<file path="config.mk">
export PLATFORM = ihp-sg13g2
export DESIGN_NAME = sram_arbiter
export DESIGN_NICKNAME = d
export VERILOG_FILES = /design/src/rtl/sram_arbiter.sv
export SDC_FILE = /design/constraint.sdc
export NUM_CORES = 1
export LEC_CHECK = 0
export ABC_AREA = 1
export BUFFER_PORTS_ARGS = -buffer_cell sg13g2_buf_2
export CAP_MARGIN = 20
export CORE_MARGIN = 24
export CORE_UTILIZATION = 52
export CTS_BUF_LIST = sg13g2_buf_8
export DETAILED_ROUTE_END_ITERATION = 7
export GPL_ROUTABILITY_DRIVEN = 0
export MAX_ROUTING_LAYER = Metal4
export PLACE_DENSITY = 0.87
export SLEW_MARGIN = 10
export SYNTH_ARGS = -nofsm -noshare
export SYNTH_HDL_FRONTEND = slang
export SYNTH_SLANG_ARGS = --single-unit
</file>
<file path="constraint.sdc">
create_clock -name iClk -period 1.51 [get_ports iClk]
set_clock_uncertainty 0.2 [all_clocks]
set_input_delay 0.151 -clock iClk [delete_from_list [all_inputs] [get_ports iClk]]
set_output_delay 0.151 -clock iClk [all_outputs]
set_load 0.02 [all_outputs]
</file>
<file path="src/rtl/sram_arbiter.sv">
// sram_arbiter: CPU/video arbiter for one single-port SRAM.
// Define SRAM_ARB_ROUNDROBIN_EN for round-robin arbitration.
module sram_arbiter #(
  parameter int WAIT_CYCLES = 2
) (
  input  logic        iClk,
  input  logic        iRst,
  input  logic        iCpuReq,
  input  logic        iCpuWe,
  input  logic [19:0] iCpuAddr,
  input  logic [7:0]  iCpuDataW,
  output logic        oCpuAck,
  output logic [7:0]  oCpuDataR,
  input  logic        iVidReq,
  input  logic [19:0] iVidAddr,
  output logic        oVidAck,
  output logic [7:0]  oVidDataR,
  output logic [19:0] oSramAddr,
  output logic [7:0]  oSramDataW,
  output logic        oSramWe,
  input  logic [7:0]  iSramDataR,
  output logic        oBusy
);

  typedef enum logic [1:0] {
    IDLE    = 2'd0,
    ACCESS  = 2'd1,
    RECOVER = 2'd2
  } state_t;

  state_t     state;
  state_t     nextState;
  logic [3:0] count;
  logic       weFlag;
  logic       grantVid;
  logic       pickVid;
  logic       start;
  logic       lastCycle;

  assign start     = (state == IDLE) && (iCpuReq || iVidReq);
  assign lastCycle = (state == ACCESS) && (count == 4'd0);

`ifdef SRAM_ARB_ROUNDROBIN_EN
  logic lastVid;

  // On a tie the port that did not win last time goes first
  assign pickVid = iVidReq && (!iCpuReq || !lastVid);

  // Remember who was granted most recently
  always_ff @(posedge iClk) begin
    if (iRst) begin
      lastVid <= 1'b1;
    end else if (start) begin
      lastVid <= pickVid;
    end
  end
`else
  assign pickVid = iVidReq;
`endif

  // State register
  always_ff @(posedge iClk) begin
    if (iRst) begin
      state <= IDLE;
    end else begin
      state <= nextState;
    end
  end

  // Next-state logic
  always_comb begin
    nextState = state;
    unique case (state)
      IDLE:    if (start) nextState = ACCESS;
      ACCESS:  if (lastCycle) nextState = RECOVER;
      RECOVER: nextState = IDLE;
      default: nextState = IDLE;
    endcase
  end

  // Latch the winner, count access cycles, capture read data
  always_ff @(posedge iClk) begin
    if (iRst) begin
      count      <= 4'd0;
      weFlag     <= 1'b0;
      grantVid   <= 1'b0;
      oSramAddr  <= 20'd0;
      oSramDataW <= 8'd0;
      oSramWe    <= 1'b0;
      oCpuDataR  <= 8'd0;
      oVidDataR  <= 8'd0;
    end else begin
      oSramWe <= (start && !pickVid && iCpuWe) ||
                 (state == ACCESS && !lastCycle && weFlag);
      if (start) begin
        count      <= 4'(WAIT_CYCLES - 1);
        grantVid   <= pickVid;
        weFlag     <= !pickVid && iCpuWe;
        oSramAddr  <= pickVid ? iVidAddr : iCpuAddr;
        oSramDataW <= pickVid ? 8'd0 : iCpuDataW;
      end else if (state == ACCESS) begin
        if (!lastCycle) begin
          count <= count - 4'd1;
        end else if (!weFlag) begin
          if (grantVid) begin
            oVidDataR <= iSramDataR;
          end else begin
            oCpuDataR <= iSramDataR;
          end
        end
      end
    end
  end

  // Status and completion pulses decoded from state
  always_comb begin
    oBusy   = (state != IDLE);
    oCpuAck = (state == RECOVER) && !grantVid;
    oVidAck = (state == RECOVER) && grantVid;
  end

endmodule

</file>
==> Yosys cells after proc, flatten, opt, wreduce, memory -nomap -nowiden <==
Cells that the tools add are included.
{ "classes": {"n_addsub": 1, "eq_ne": 5, "n_mux": 8, "bitwise": 4, "n_reduce_logical": 24} }
{ "op_table": {"columns": ["cell", "n"], "rows": [
  ["two-way mux 20 bit", 1],
  ["AND reduction 5 bit", 2],
  ["logical AND 1 bit", 9],
  ["two-way mux 8 bit", 1],
  ["!= test 2 bit (second input constant)", 3],
  ["AND reduction 2 bit", 3],
  ["zero test 4 bit", 1],
  ["two-way mux 2 bit", 2],
  ["inverter 1 bit", 4],
  ["case mux 2 bit (2 select lines)", 1],
  ["nonzero test 2 bit", 2],
  ["subtractor 4 x 1 -> 4 bit (second input constant)", 1],
  ["zero test 1 bit", 3],
  ["two-way mux 1 bit", 3],
  ["== test 2 x 1 -> 1 bit (second input constant)", 1],
  ["== test 2 bit (second input constant)", 1],
  ["zero test 2 bit", 1],
  ["logical OR 1 bit", 2],
  ["OR reduction 2 bit", 1]
]} }
{ "totals": {"regBits": 53, "inputBits": 61, "output_inout_bits": 48, "wordCells": 52} }

==> Logic depth before layout (Yosys ltp) <==
Gate-level depths: netlist of run 1.
{ "depth": {"depth_word": 6, "ltp_mapped": 8, "ltp_nobuf": 7} }

==> Least setup slack after synthesis of run 1 <==
OpenSTA, ideal clock, no wires.
{ "synth_timing": {"path_kind": "register to register", "from": "register state[0]", "to": "register oCpuDataR[4]", "setup_ns": 0.119, "t_arrival_ns": 0.807, "required_time_ns": 1.191, "setup_slack_ns": 0.383, "path_stages_with_launch": 8, "n_path_buf": 0, "period_less_slack_ns": 1.127, "cell_sequence": "dfrbpq_1 -> inv_4 -> nor2_2 -> nand2_2 -> nor2_2 -> nand2_2 -> nand2b_1 -> nor2b_2"} }
{ "synth_between": {"elab_chain_cells": 4, "elab_cells_between_ends": 6, "cone_classes": "eq/ne: 1; bitwise: 1; reduce/logical: 4"} }
{ "synth_lines": {"columns": ["item", "line", "source"], "rows": [
  ["from (decl)", "31", "state_t state;"],
  ["from (signal assigned)", "66", "state <= nextState;"],
  ["zero test 2 bit", "40", "assign start = (state == IDLE) && (iCpuReq || iVidReq);"],
  ["logical AND 1 bit", "40", null],
  ["inverter 1 bit (no line)", null, null],
  ["AND reduction 5 bit (no line) *", null, null],
  ["to (signal assigned)", "108", "oCpuDataR <= iSramDataR;"],
  ["to (decl)", "13", "output logic [7:0] oCpuDataR,"]
]} }
Mark *: on every way between the ends. The rest lies on a longest branch, timed or not.
A chain may end at the register's enable or synchronous reset.

==> Final worst setup path of run 1 <==
Ends and elaborated chain as after synthesis.

==> impl_metrics.ini, run 1 <==
[clocking]
cts_max_path_buffers = 2
cts-root-buf = buf_8
clk_latency_ns = 0.17
clk_pin_slew_ns = 0.03
cts.sinks = 53
htreeDepth = 3
cts_tree = done
cts_made_buffers = 9

[critical_path]
timing.rr.end = oCpuDataR[4]$_SDFFE_PP0P_
critPathKind = reg -> reg
critical_path.top_delay_family = simple AND/OR/NAND/NOR gates
start_kind = flop
required_ns = 1.37
critPathLaunch = state[0]$_SDFFE_PP0P_
crit_fanout = 8
crit_cells = 9
slowest_stage = dfrbpq_1
endpoint = oCpuDataR[4]$_SDFFE_PP0P_
crit_chain = inv_4 -> nor2_2 -> nand2_2 -> nor2_2 -> buf_1 -> buf_1 -> nand3_1 -> nand2_1 -> nor2b_2
endpoint_kind = flop
r2r_slack_ns = 0.09
crit_buf_inv = 3
cp_slowest_stage_delay_ns = 0.23
cp.arrival_ns = 1.28
reg2reg_depth = 9
r2r_start = state[0]$_SDFFE_PP0P_

[timing]
whs_ns = 0.0427
hold_viol_final = 0
tightest_slew_ns = 0.174
period_share_pct = 93.8
tns_ns = 0
min_period_ns = 1.42
slew_viol_final = 0
rsz0062_at_grt = false
drv_fanout = 0
relSlewSlack_pct = 93.1
timing.fmax_mhz = 706
finalSetupViolations = 0

[floorplanning]
die_w_um = 145
core.rowCount = 24
n_tap_cell = 0
start_util_pct = 55.6
die_area_um2 = 21000
coreArea_um2 = 8750
ios = 109
die_h_um = 145

[drt]
routed_wirelength_mm = 11.4
vias_per_cell = 4.77
drc = 0
vias = 2433
routedWlPerCell_um = 22.3
detail_route.iter0.violations = 113
dr.pass1.iters = 4
ant_nets = 0

[layout]
nets = 570
num-fill-cells = 404
final_layout_size_suffix_gt1_share_pct = 29.4
seqCellArea_um2 = 2600
fin_area_um2 = 6680
multi_input_area_um2 = 1950
antenna_cells = 0
syn2layout_area_growth_pct = 37.2

[power_and_ir_drop]
ir_drop_mv = 7.71
p_int_mw = 2.75
pwr-share-comb_pct = 16.3
seq_power_share_pct = 60.8
p_switching_mw = 0.685
power_density_nw_per_um2 = 515
p_leak_nw = 173
p_sw_share_pct = 19.9
p_clk_share_pct = 22.9

[global_routing]
grt_remaining_overflow = 0
first_global_vias = 2568
grt_antenna_before_repair = 0
grt_max_degree = 9
grt_pass1_wl_mm = 17.5
gr-usage-all-layers_pct = 10.3

[run]
cap_violations = 0

[yosys]
synth_area_um2 = 4870
synth-warning-count = 1
synth_top_area_share_pct = 53.3
avgSynthCellArea_um2 = 15.4
synth_seq_cells = 53
yosysTopAreaCell = dfrbpq_1
postSynthCellCount = 317
synth.area.top_cells = dfrbpq_1 53%, o21ai_1 5.6%, a21oi_1 5.2%
yosysSeqAreaShare_pct = 53.3
synth.distinct_cells = 21

[run_status]
status = finished clean

[place]
port_buffers = 108
placed_area_um2 = 6290
dpl.hpwl_mm = 9.12

[worst_hold_path]
hold_path_class = in -> reg
-- layout by cell type (no fill, tap or decap), drive strengths merged --
master         n
nor3           4
nor2          27
inv           33
and3           1
nor2b         36
tiehi         53
and2          20
dlygate4sd3   10
buf          144
a21oi         28
dfrbpq        53
nand3         17
o21ai         30
nand2         38
nand2b        16
-- routing by layer --
| layer | up-vias | GRT usage, % | wire (um) |
|---|---|---|---|
| Metal5 | - | - | 0 |
| Metal4 | 0 | 0 | 163 |
| Metal3 | 20 | 9.94 | 4190 |
| Metal2 | 1037 | 21.0 | 7030 |
| Metal1 | 1376 | - | - |
-- worst min path at each step --
stage,from,end,slack [ns],cells after the start
after floorplan,iCpuDataW[0],oSramDataW[0]$_SDFFE_PP0P_,0.05,2
after global placement,oSramDataW[6]$_SDFFE_PP0P_,oSramDataW[6]$_SDFFE_PP0P_,0.09,2
after detailed placement,oSramDataW[3]$_SDFFE_PP0P_,oSramDataW[3]$_SDFFE_PP0P_,0.09,2
after CTS,iVidAddr[9],oSramAddr[9]$_SDFFE_PP0P_,0.04,4
after global routing,iVidAddr[9],oSramAddr[9]$_SDFFE_PP0P_,0.05,4
final,iVidAddr[9],oSramAddr[9]$_SDFFE_PP0P_,0.04,4
-- what timing repair did --
| action | 4_1_cts | 5_1_grt |
|---|---|---|
| gates resized for setup | 0 | 1 |
| endpoints found under the setup margin | 0 | 2 |
| setup buffers | 0 | 0 |
| hold endpoints to repair | 14 | 0 |
| hold buffers | 10 | 0 |
-- cell type report --
class / count / area share (%)
clock buffers: 9 / 3.18
clock inverters: 3 / 0.244
flip-flops and latches: 53 / 38.9
tie cells: 53 / 5.76
repair buffers: 145 / 20.2
inverters: 30 / 2.53
multi-input cells: 217 / 29.2
-- cell usage after synthesis --
cell	count
nor2_2	4
inv_4	1
nand3_1	17
nor2b_2	16
tiehi	1
nand2_2	5
buf_1	8
dfrbpq_1	53
a21oi_1	28
nor3_2	1
nor2b_1	20
nor3_1	3
buf_8	1
and3_1	1
buf_2	7
nand2b_1	16
nand2_1	33
inv_1	29
nor2_1	23
o21ai_1	30
and2_1	20
-- worst reg2reg max path, stage delays in order, from the launching register on --
cell	delay, ns
dfrbpq_1	0.23
inv_4	0.04
nor2_2	0.10
nand2_2	0.10
nor2_2	0.08
buf_1	0.17
buf_1	0.19
nand3_1	0.12
nand2_1	0.07
nor2b_2	0.03
-- power by group through the flow --
stage / Combinational, mW / Clock [mW] / Sequential (mW)
finish: 0.560 / 0.788 / 2.09
global route: 0.617 / 0.859 / 2.10
CTS: 0.558 / 0.804 / 2.09
detailed placement: 0.539 / 0 / 2.11
global placement: 0.524 / 0 / 2.10
floorplan: 0.282 / 0 / 2.16
-- per-stage QoR --
| step | std cells | power [mW] | setup slack [ns] | utilization (%) |
|---|---|---|---|---|
| floorplan | 369 | 2.44 | 0.383 | - |
| global placement | 488 | 2.63 | 0.186 | 71.8 |
| detailed placement | 488 | 2.65 | 0.141 | 71.8 |
| CTS | 510 | 3.45 | 0.103 | 76.3 |
| global route | 510 | 3.57 | 0.00116 | 76.3 |
| finish | 510 | 3.44 | 0.0938 | 76.3 |
-- registers in the layout, indices dropped and copies added, names as in the netlist --
register,cells
oSramAddr,20
oCpuDataR,8
oSramDataW,8
oVidDataR,8
count,4
state,2
grantVid,1
oSramWe,1
weFlag,1
-- cells by family after synthesis --
kind of cell,count (synthesis),share of synthesized area [%]
compound gates,58,10.8
simple gates,159,29.3
buf+inv,46,6.45
other cells,1,0.149
flops,53,53.3
(Power assumes the default switching activity.)
==> run 2: changes to the inputs <==
- GPL_ROUTABILITY_DRIVEN: 0 -> unset
- clock period: 1.51 -> 1.58 ns (I/O delays scaled with it)
==> run 2 against run 1 <==
Net effect: largest power group unchanged; routed wire length is 6.1% lower; clock power is 6.9% lower; cell count is 0.39% lower; critical endpoint is now oSramAddr[16]$_SDFFE_PP0P_.
==> impl_metrics.ini, run 2 (synthesized netlist as in run 1, its figures left out) <==
[floorplanning]
ios = 109
start_util_pct = 55.6
die_h_um = 145
core.rowCount = 24
n_tap_cell = 0
die_area_um2 = 21000
coreArea_um2 = 8750
die_w_um = 145

[place]
dpl.hpwl_mm = 8.85
gp_congestion = 0.672
placed_area_um2 = 6270
dp_cells = 486
port_buffers = 108
place_ws_ns = 0.231

[clocking]
cts_resized = 0
cts_tree = done
cts.sinks = 53
htreeDepth = 3
cts_made_buffers = 9
cts_max_path_buffers = 2
cts_setup_buffers = 0
clk_pin_slew_ns = 0.03
clk_latency_ns = 0.17
cts-root-buf = buf_8

[critical_path]
critical_path.top_delay_family = buffers and inverters
slowest_stage = dlygate4sd3_1
path_common_cell = buf_2
endpoint_kind = flop
crit_buf_inv = 5
critPathKind = in -> reg
cp_slowest_stage_delay_ns = 0.36
r2r_slack_ns = 0.20
crit_fanout = 8
start_kind = input pin
crit_chain = dlygate4sd3_1 -> buf_2 -> inv_1 -> buf_2 -> buf_1 -> o21ai_1 -> nor2_1
required_ns = 1.43
timing.rr.end = oSramAddr[0]$_SDFFE_PP0P_
r2r_start = state[0]$_SDFFE_PP0P_
reg2reg_depth = 7
cp.arrival_ns = 1.27

[timing]
drv_fanout = 0
slew_viol_final = 0
whs_ns = 0.0502
rsz0062_at_grt = false
period_share_pct = 89.9
tightest_slew_ns = 0.176
min_period_ns = 1.42
tns_ns = 0
finalSetupViolations = 0
relSlewSlack_pct = 93.0
timing.fmax_mhz = 704
worst_slack_ns = 0.160
hold_viol_final = 0

[worst_hold_path]
min_delay_path_depth = 4
min_from = iVidAddr[9]
min_to = oSramAddr[9]$_SDFFE_PP0P_
hold_path_class = in -> reg

[power_and_ir_drop]
ir_drop_mv = 8.41
fin_total_pwr_mw = 3.25
p_leak_nw = 174
power_density_nw_per_um2 = 489

[global_routing]
grt_antenna_before_repair = 0
grt_remaining_overflow = 0
first_global_vias = 2506
gr-usage-all-layers_pct = 9.69
grt_pass1_wl_mm = 16.5
grt_max_degree = 9

[drt]
routed_wirelength_mm = 10.7
ant_nets = 0
detail_route.iter0.violations = 144
routedWlPerCell_um = 21.0
vias_per_cell = 4.71
dr.pass1.iters = 4
drc = 0
vias = 2391

[layout]
fin_util_pct = 76.1
top_register = oSramAddr
nets = 568
layout_commonest_cell = buf_2
instances_no_fill = 508
largest_reg_flops = 20
num-fill-cells = 403
fin_area_um2 = 6660
syn2layout_area_growth_pct = 36.7
antenna_cells = 0
most-common-layout-cells = 109 x buf_2, 53 x dfrbpq_1, 53 x tiehi
final_layout_size_suffix_gt1_share_pct = 28.5

[run_status]
status = finished clean

[run]
cap_violations = 0
==> run 2: cell count changes in the layout (fill, tap and decap cells not counted) <==
| cell | delta |
|---|---|
| buf_2 | -5 |
| buf_1 | +3 |
==> run 2: cell type report <==
type	count	area (um2)	area share, %
clock buffer	9	212	3.19
clock inverter	3	16.3	0.245
inverter	30	169	2.53
multi-input combinational	217	1950	29.3
sequential	53	2600	39.0
tie	53	385	5.78
timing repair buffer	143	1330	19.9
==> run 2: worst max-delay path by stage <==
stage	from	to	slack, ns	cells after the start
finish	iRst	oSramAddr[16]$_SDFFE_PP0P_	0.16	7
global placement	state[0]$_SDFFE_PP0P_	oSramAddr[6]$_SDFFE_PP0P_	0.29	7
CTS	iRst	oSramAddr[16]$_SDFFE_PP0P_	0.17	7
floorplan	state[0]$_SDFFE_PP0P_	oCpuDataR[4]$_SDFFE_PP0P_	0.45	7
global route	iRst	oSramAddr[16]$_SDFFE_PP0P_	0.03	7
detailed placement	state[0]$_SDFFE_PP0P_	oSramAddr[0]$_SDFFE_PP0P_	0.23	7
==> run 2: metal layers <==
metal   global-route usage, %  up-vias  part of all wire [%]  wire [um]
Metal5                      -        -                     0          0
Metal3                   9.46       37                    37       4000
Metal1                      -     1379                     -          -
Metal2                   19.4      975                    61       6470
Metal4                  0.279        0                   2.0        216
==> run 2: report_power, final <==
group / switching, mW / internal (mW)
Sequential: 0.0394 / 1.96
Clock: 0.309 / 0.425
Combinational: 0.279 / 0.242
Total: 0.628 / 2.63
==> run 2: worst register-to-register path, stage delays in order (launching register included) <==
cell and delay, ns:
dfrbpq_1 0.21, nor2_1 0.14, nand2_1 0.11, nand2_2 0.11
buf_1 0.15, buf_1 0.18, o21ai_1 0.09, nor2_1 0.07
==> run 2: timing repair <==
action | CTS | global route
hold endpoints to repair | 14 | 0
hold buffers | 10 | 0
setup endpoints to repair | 0 | 0
==> run 3: changes to the inputs <==
- ABC_AREA: 1 -> unset
- CORE_UTILIZATION: 52 -> 51
- PLACE_DENSITY: 0.87 -> 0.86
==> run 3 against run 2 <==
Net effect: highest routed layer unchanged; sequential share of layout area rose by 0.41 points; power decreased by 2.1%; first-iteration DRC count shrank 1.4%; utilization decreased by 4.2 points; count of clock-buffer cells in the layout unchanged.
==> impl_metrics.ini, run 3 <==
[floorplanning]
ios = 109
start_util_pct = 52.4
coreArea_um2 = 9160
die_h_um = 145
core.rowCount = 25
die_w_um = 145
n_tap_cell = 0
die_area_um2 = 21000

[global_routing]
first_global_vias = 2419
grt_remaining_overflow = 0
grt_pass1_wl_mm = 17.0
grt_antenna_before_repair = 0
gr-usage-all-layers_pct = 9.98
grt_max_degree = 9

[clocking]
cts_tree = done
cts_resized = 0
clk_latency_ns = 0.17
clk_pin_slew_ns = 0.03
cts_max_path_buffers = 2
cts_made_buffers = 9
cts-root-buf = buf_8
htreeDepth = 3
cts.sinks = 53

[critical_path]
crit_buf_inv = 4
timing.rr.end = oVidDataR[4]$_SDFFE_PP0P_
reg2reg_depth = 4
r2r_start = count[0]$_SDFFE_PP0P_
cp_slowest_stage_delay_ns = 0.22
crit_fanout = 7
critical_path.top_delay_family = buffers and inverters
critPathKind = reg -> out
slowest_stage = dfrbpq_1
r2r_slack_ns = 0.23
crit_cells = 5
critPathLaunch = state[0]$_SDFFE_PP0P_
endpoint_kind = output pin
crit_chain = nor2_1 -> buf_1 -> inv_1 -> buf_1 -> buf_2
path_common_cell = buf_1
endpoint = oBusy
required_ns = 1.22
start_kind = flop
cp.arrival_ns = 1.02

[place]
dpl.hpwl_mm = 9.23
gp_congestion = 0.674
dp_cells = 428
place_ws_ns = 0.255
port_buffers = 108

[worst_hold_path]
min_delay_path_depth = 3
hold_path_class = in -> reg

[power_and_ir_drop]
power_density_nw_per_um2 = 483
p_leak_nw = 199
fin_total_pwr_mw = 3.19
ir_drop_mv = 7.54

[drt]
vias_per_cell = 5.19
drc = 0
routedWlPerCell_um = 24.9
ant_nets = 0
routed_wirelength_mm = 11.2
dr.pass1.iters = 4
vias = 2334
detail_route.iter0.violations = 142

[layout]
num-fill-cells = 446
largest_reg_flops = 20
nets = 510
top_register = oSramAddr
layout_commonest_cell = buf_2
most-common-layout-cells = 112 x buf_2, 53 x dfrbpq_1, 53 x tiehi
final_layout_size_suffix_gt1_share_pct = 27.8
syn2layout_area_growth_pct = 37.3
antenna_cells = 0
instances_no_fill = 450

[timing]
hold_viol_final = 0
timing.fmax_mhz = 725
whs_ns = 0.0156
rsz0062_at_grt = false
period_share_pct = 87.3
min_period_ns = 1.38
tightest_slew_ns = 0.234
slew_viol_final = 0
drv_fanout = 0
finalSetupViolations = 0
tns_ns = 0
worst_slack_ns = 0.201
relSlewSlack_pct = 90.7

[yosys]
synth_commonest_cells = 53 x dfrbpq_1, 44 x nor3_1, 36 x mux2_1
synth.area.top_cells = dfrbpq_1 54%, mux2_1 14%, nor3_1 8.3%
synth-warning-count = 1
synthFlopType = dfrbpq_1
yosysSeqAreaShare_pct = 54.1
postSynthCellCount = 262
synth_area_um2 = 4800
synth_top_area_share_pct = 54.1
synth.distinct_cells = 23
yosysMostFrequentCell = dfrbpq_1
synth_seq_cells = 53
avgSynthCellArea_um2 = 18.3
yosysTopAreaCell = dfrbpq_1

[run_status]
status = finished clean

[run]
cap_violations = 0
-- run 3: cell type report --
| class | count | area [um2] | area share (%) |
|---|---|---|---|
| Inverter | 14 | 76.2 | 1.16 |
| Tie cell | 53 | 385 | 5.84 |
| Multi-Input combinational cell | 171 | 1940 | 29.5 |
| Clock inverter | 3 | 16.3 | 0.248 |
| Timing Repair Buffer | 147 | 1360 | 20.7 |
| Sequential cell | 53 | 2600 | 39.4 |
| Clock buffer | 9 | 212 | 3.22 |
-- run 3: power by group --
group          switching [mW]  internal [mW]
registers              0.0351           1.94
logic                   0.258          0.218
clock network           0.308          0.425
total                   0.601           2.58
-- run 3: tightest hold or removal path: cells and delay by family --
family,cells,cell delay [ns]
AO/OA/AOI/OAI,1,0.04
AND/OR/NAND/NOR,1,0.06
buffers and inverters,1,0.09
-- run 3: worst min path at each step --
stage	startpoint	end	slack [ns]
finish	iCpuReq	weFlag$_SDFFE_PP0P_	0.02
global route	iCpuReq	weFlag$_SDFFE_PP0P_	0.03
CTS	iCpuReq	weFlag$_SDFFE_PP0P_	0.01
detailed placement	oSramAddr[17]$_SDFFE_PP0P_	oSramAddr[17]$_SDFFE_PP0P_	0.08
global placement	oSramAddr[14]$_SDFFE_PP0P_	oSramAddr[14]$_SDFFE_PP0P_	0.08
floorplan	iCpuDataW[0]	oSramDataW[0]$_SDFFE_PP0P_	0.06
-- run 3: metal layers --
layer | wire length [um] | GRT usage [%]
Metal2 | 7180 | 21.4
Metal5 | 0 | -
Metal3 | 3870 | 8.91
Metal4 | 155 | 0
-- run 3: logic make-up after synthesis --
| group | Yosys count | share of synthesized area, % |
|---|---|---|
| compound gates | 40 | 7.75 |
| simple gates | 95 | 19.1 |
| other cells | 1 | 0.151 |
| flops | 53 | 54.1 |
| mux | 36 | 13.6 |
| buf+inv | 37 | 5.29 |
-- run 3: repair_timing --
action / 4_1_cts / 5_1_grt
hold endpoints to repair: 14 / 0
hold buffers: 10 / 0
setup buffers: 0 / 0
-- run 3: per-stage QoR --
stage	instance area, um2	utilization (%)
CTS	6590	71.9
finish	6590	71.9
global placement	6200	67.6
floorplan	5180	-
detailed placement	6200	67.6
global route	6590	71.9
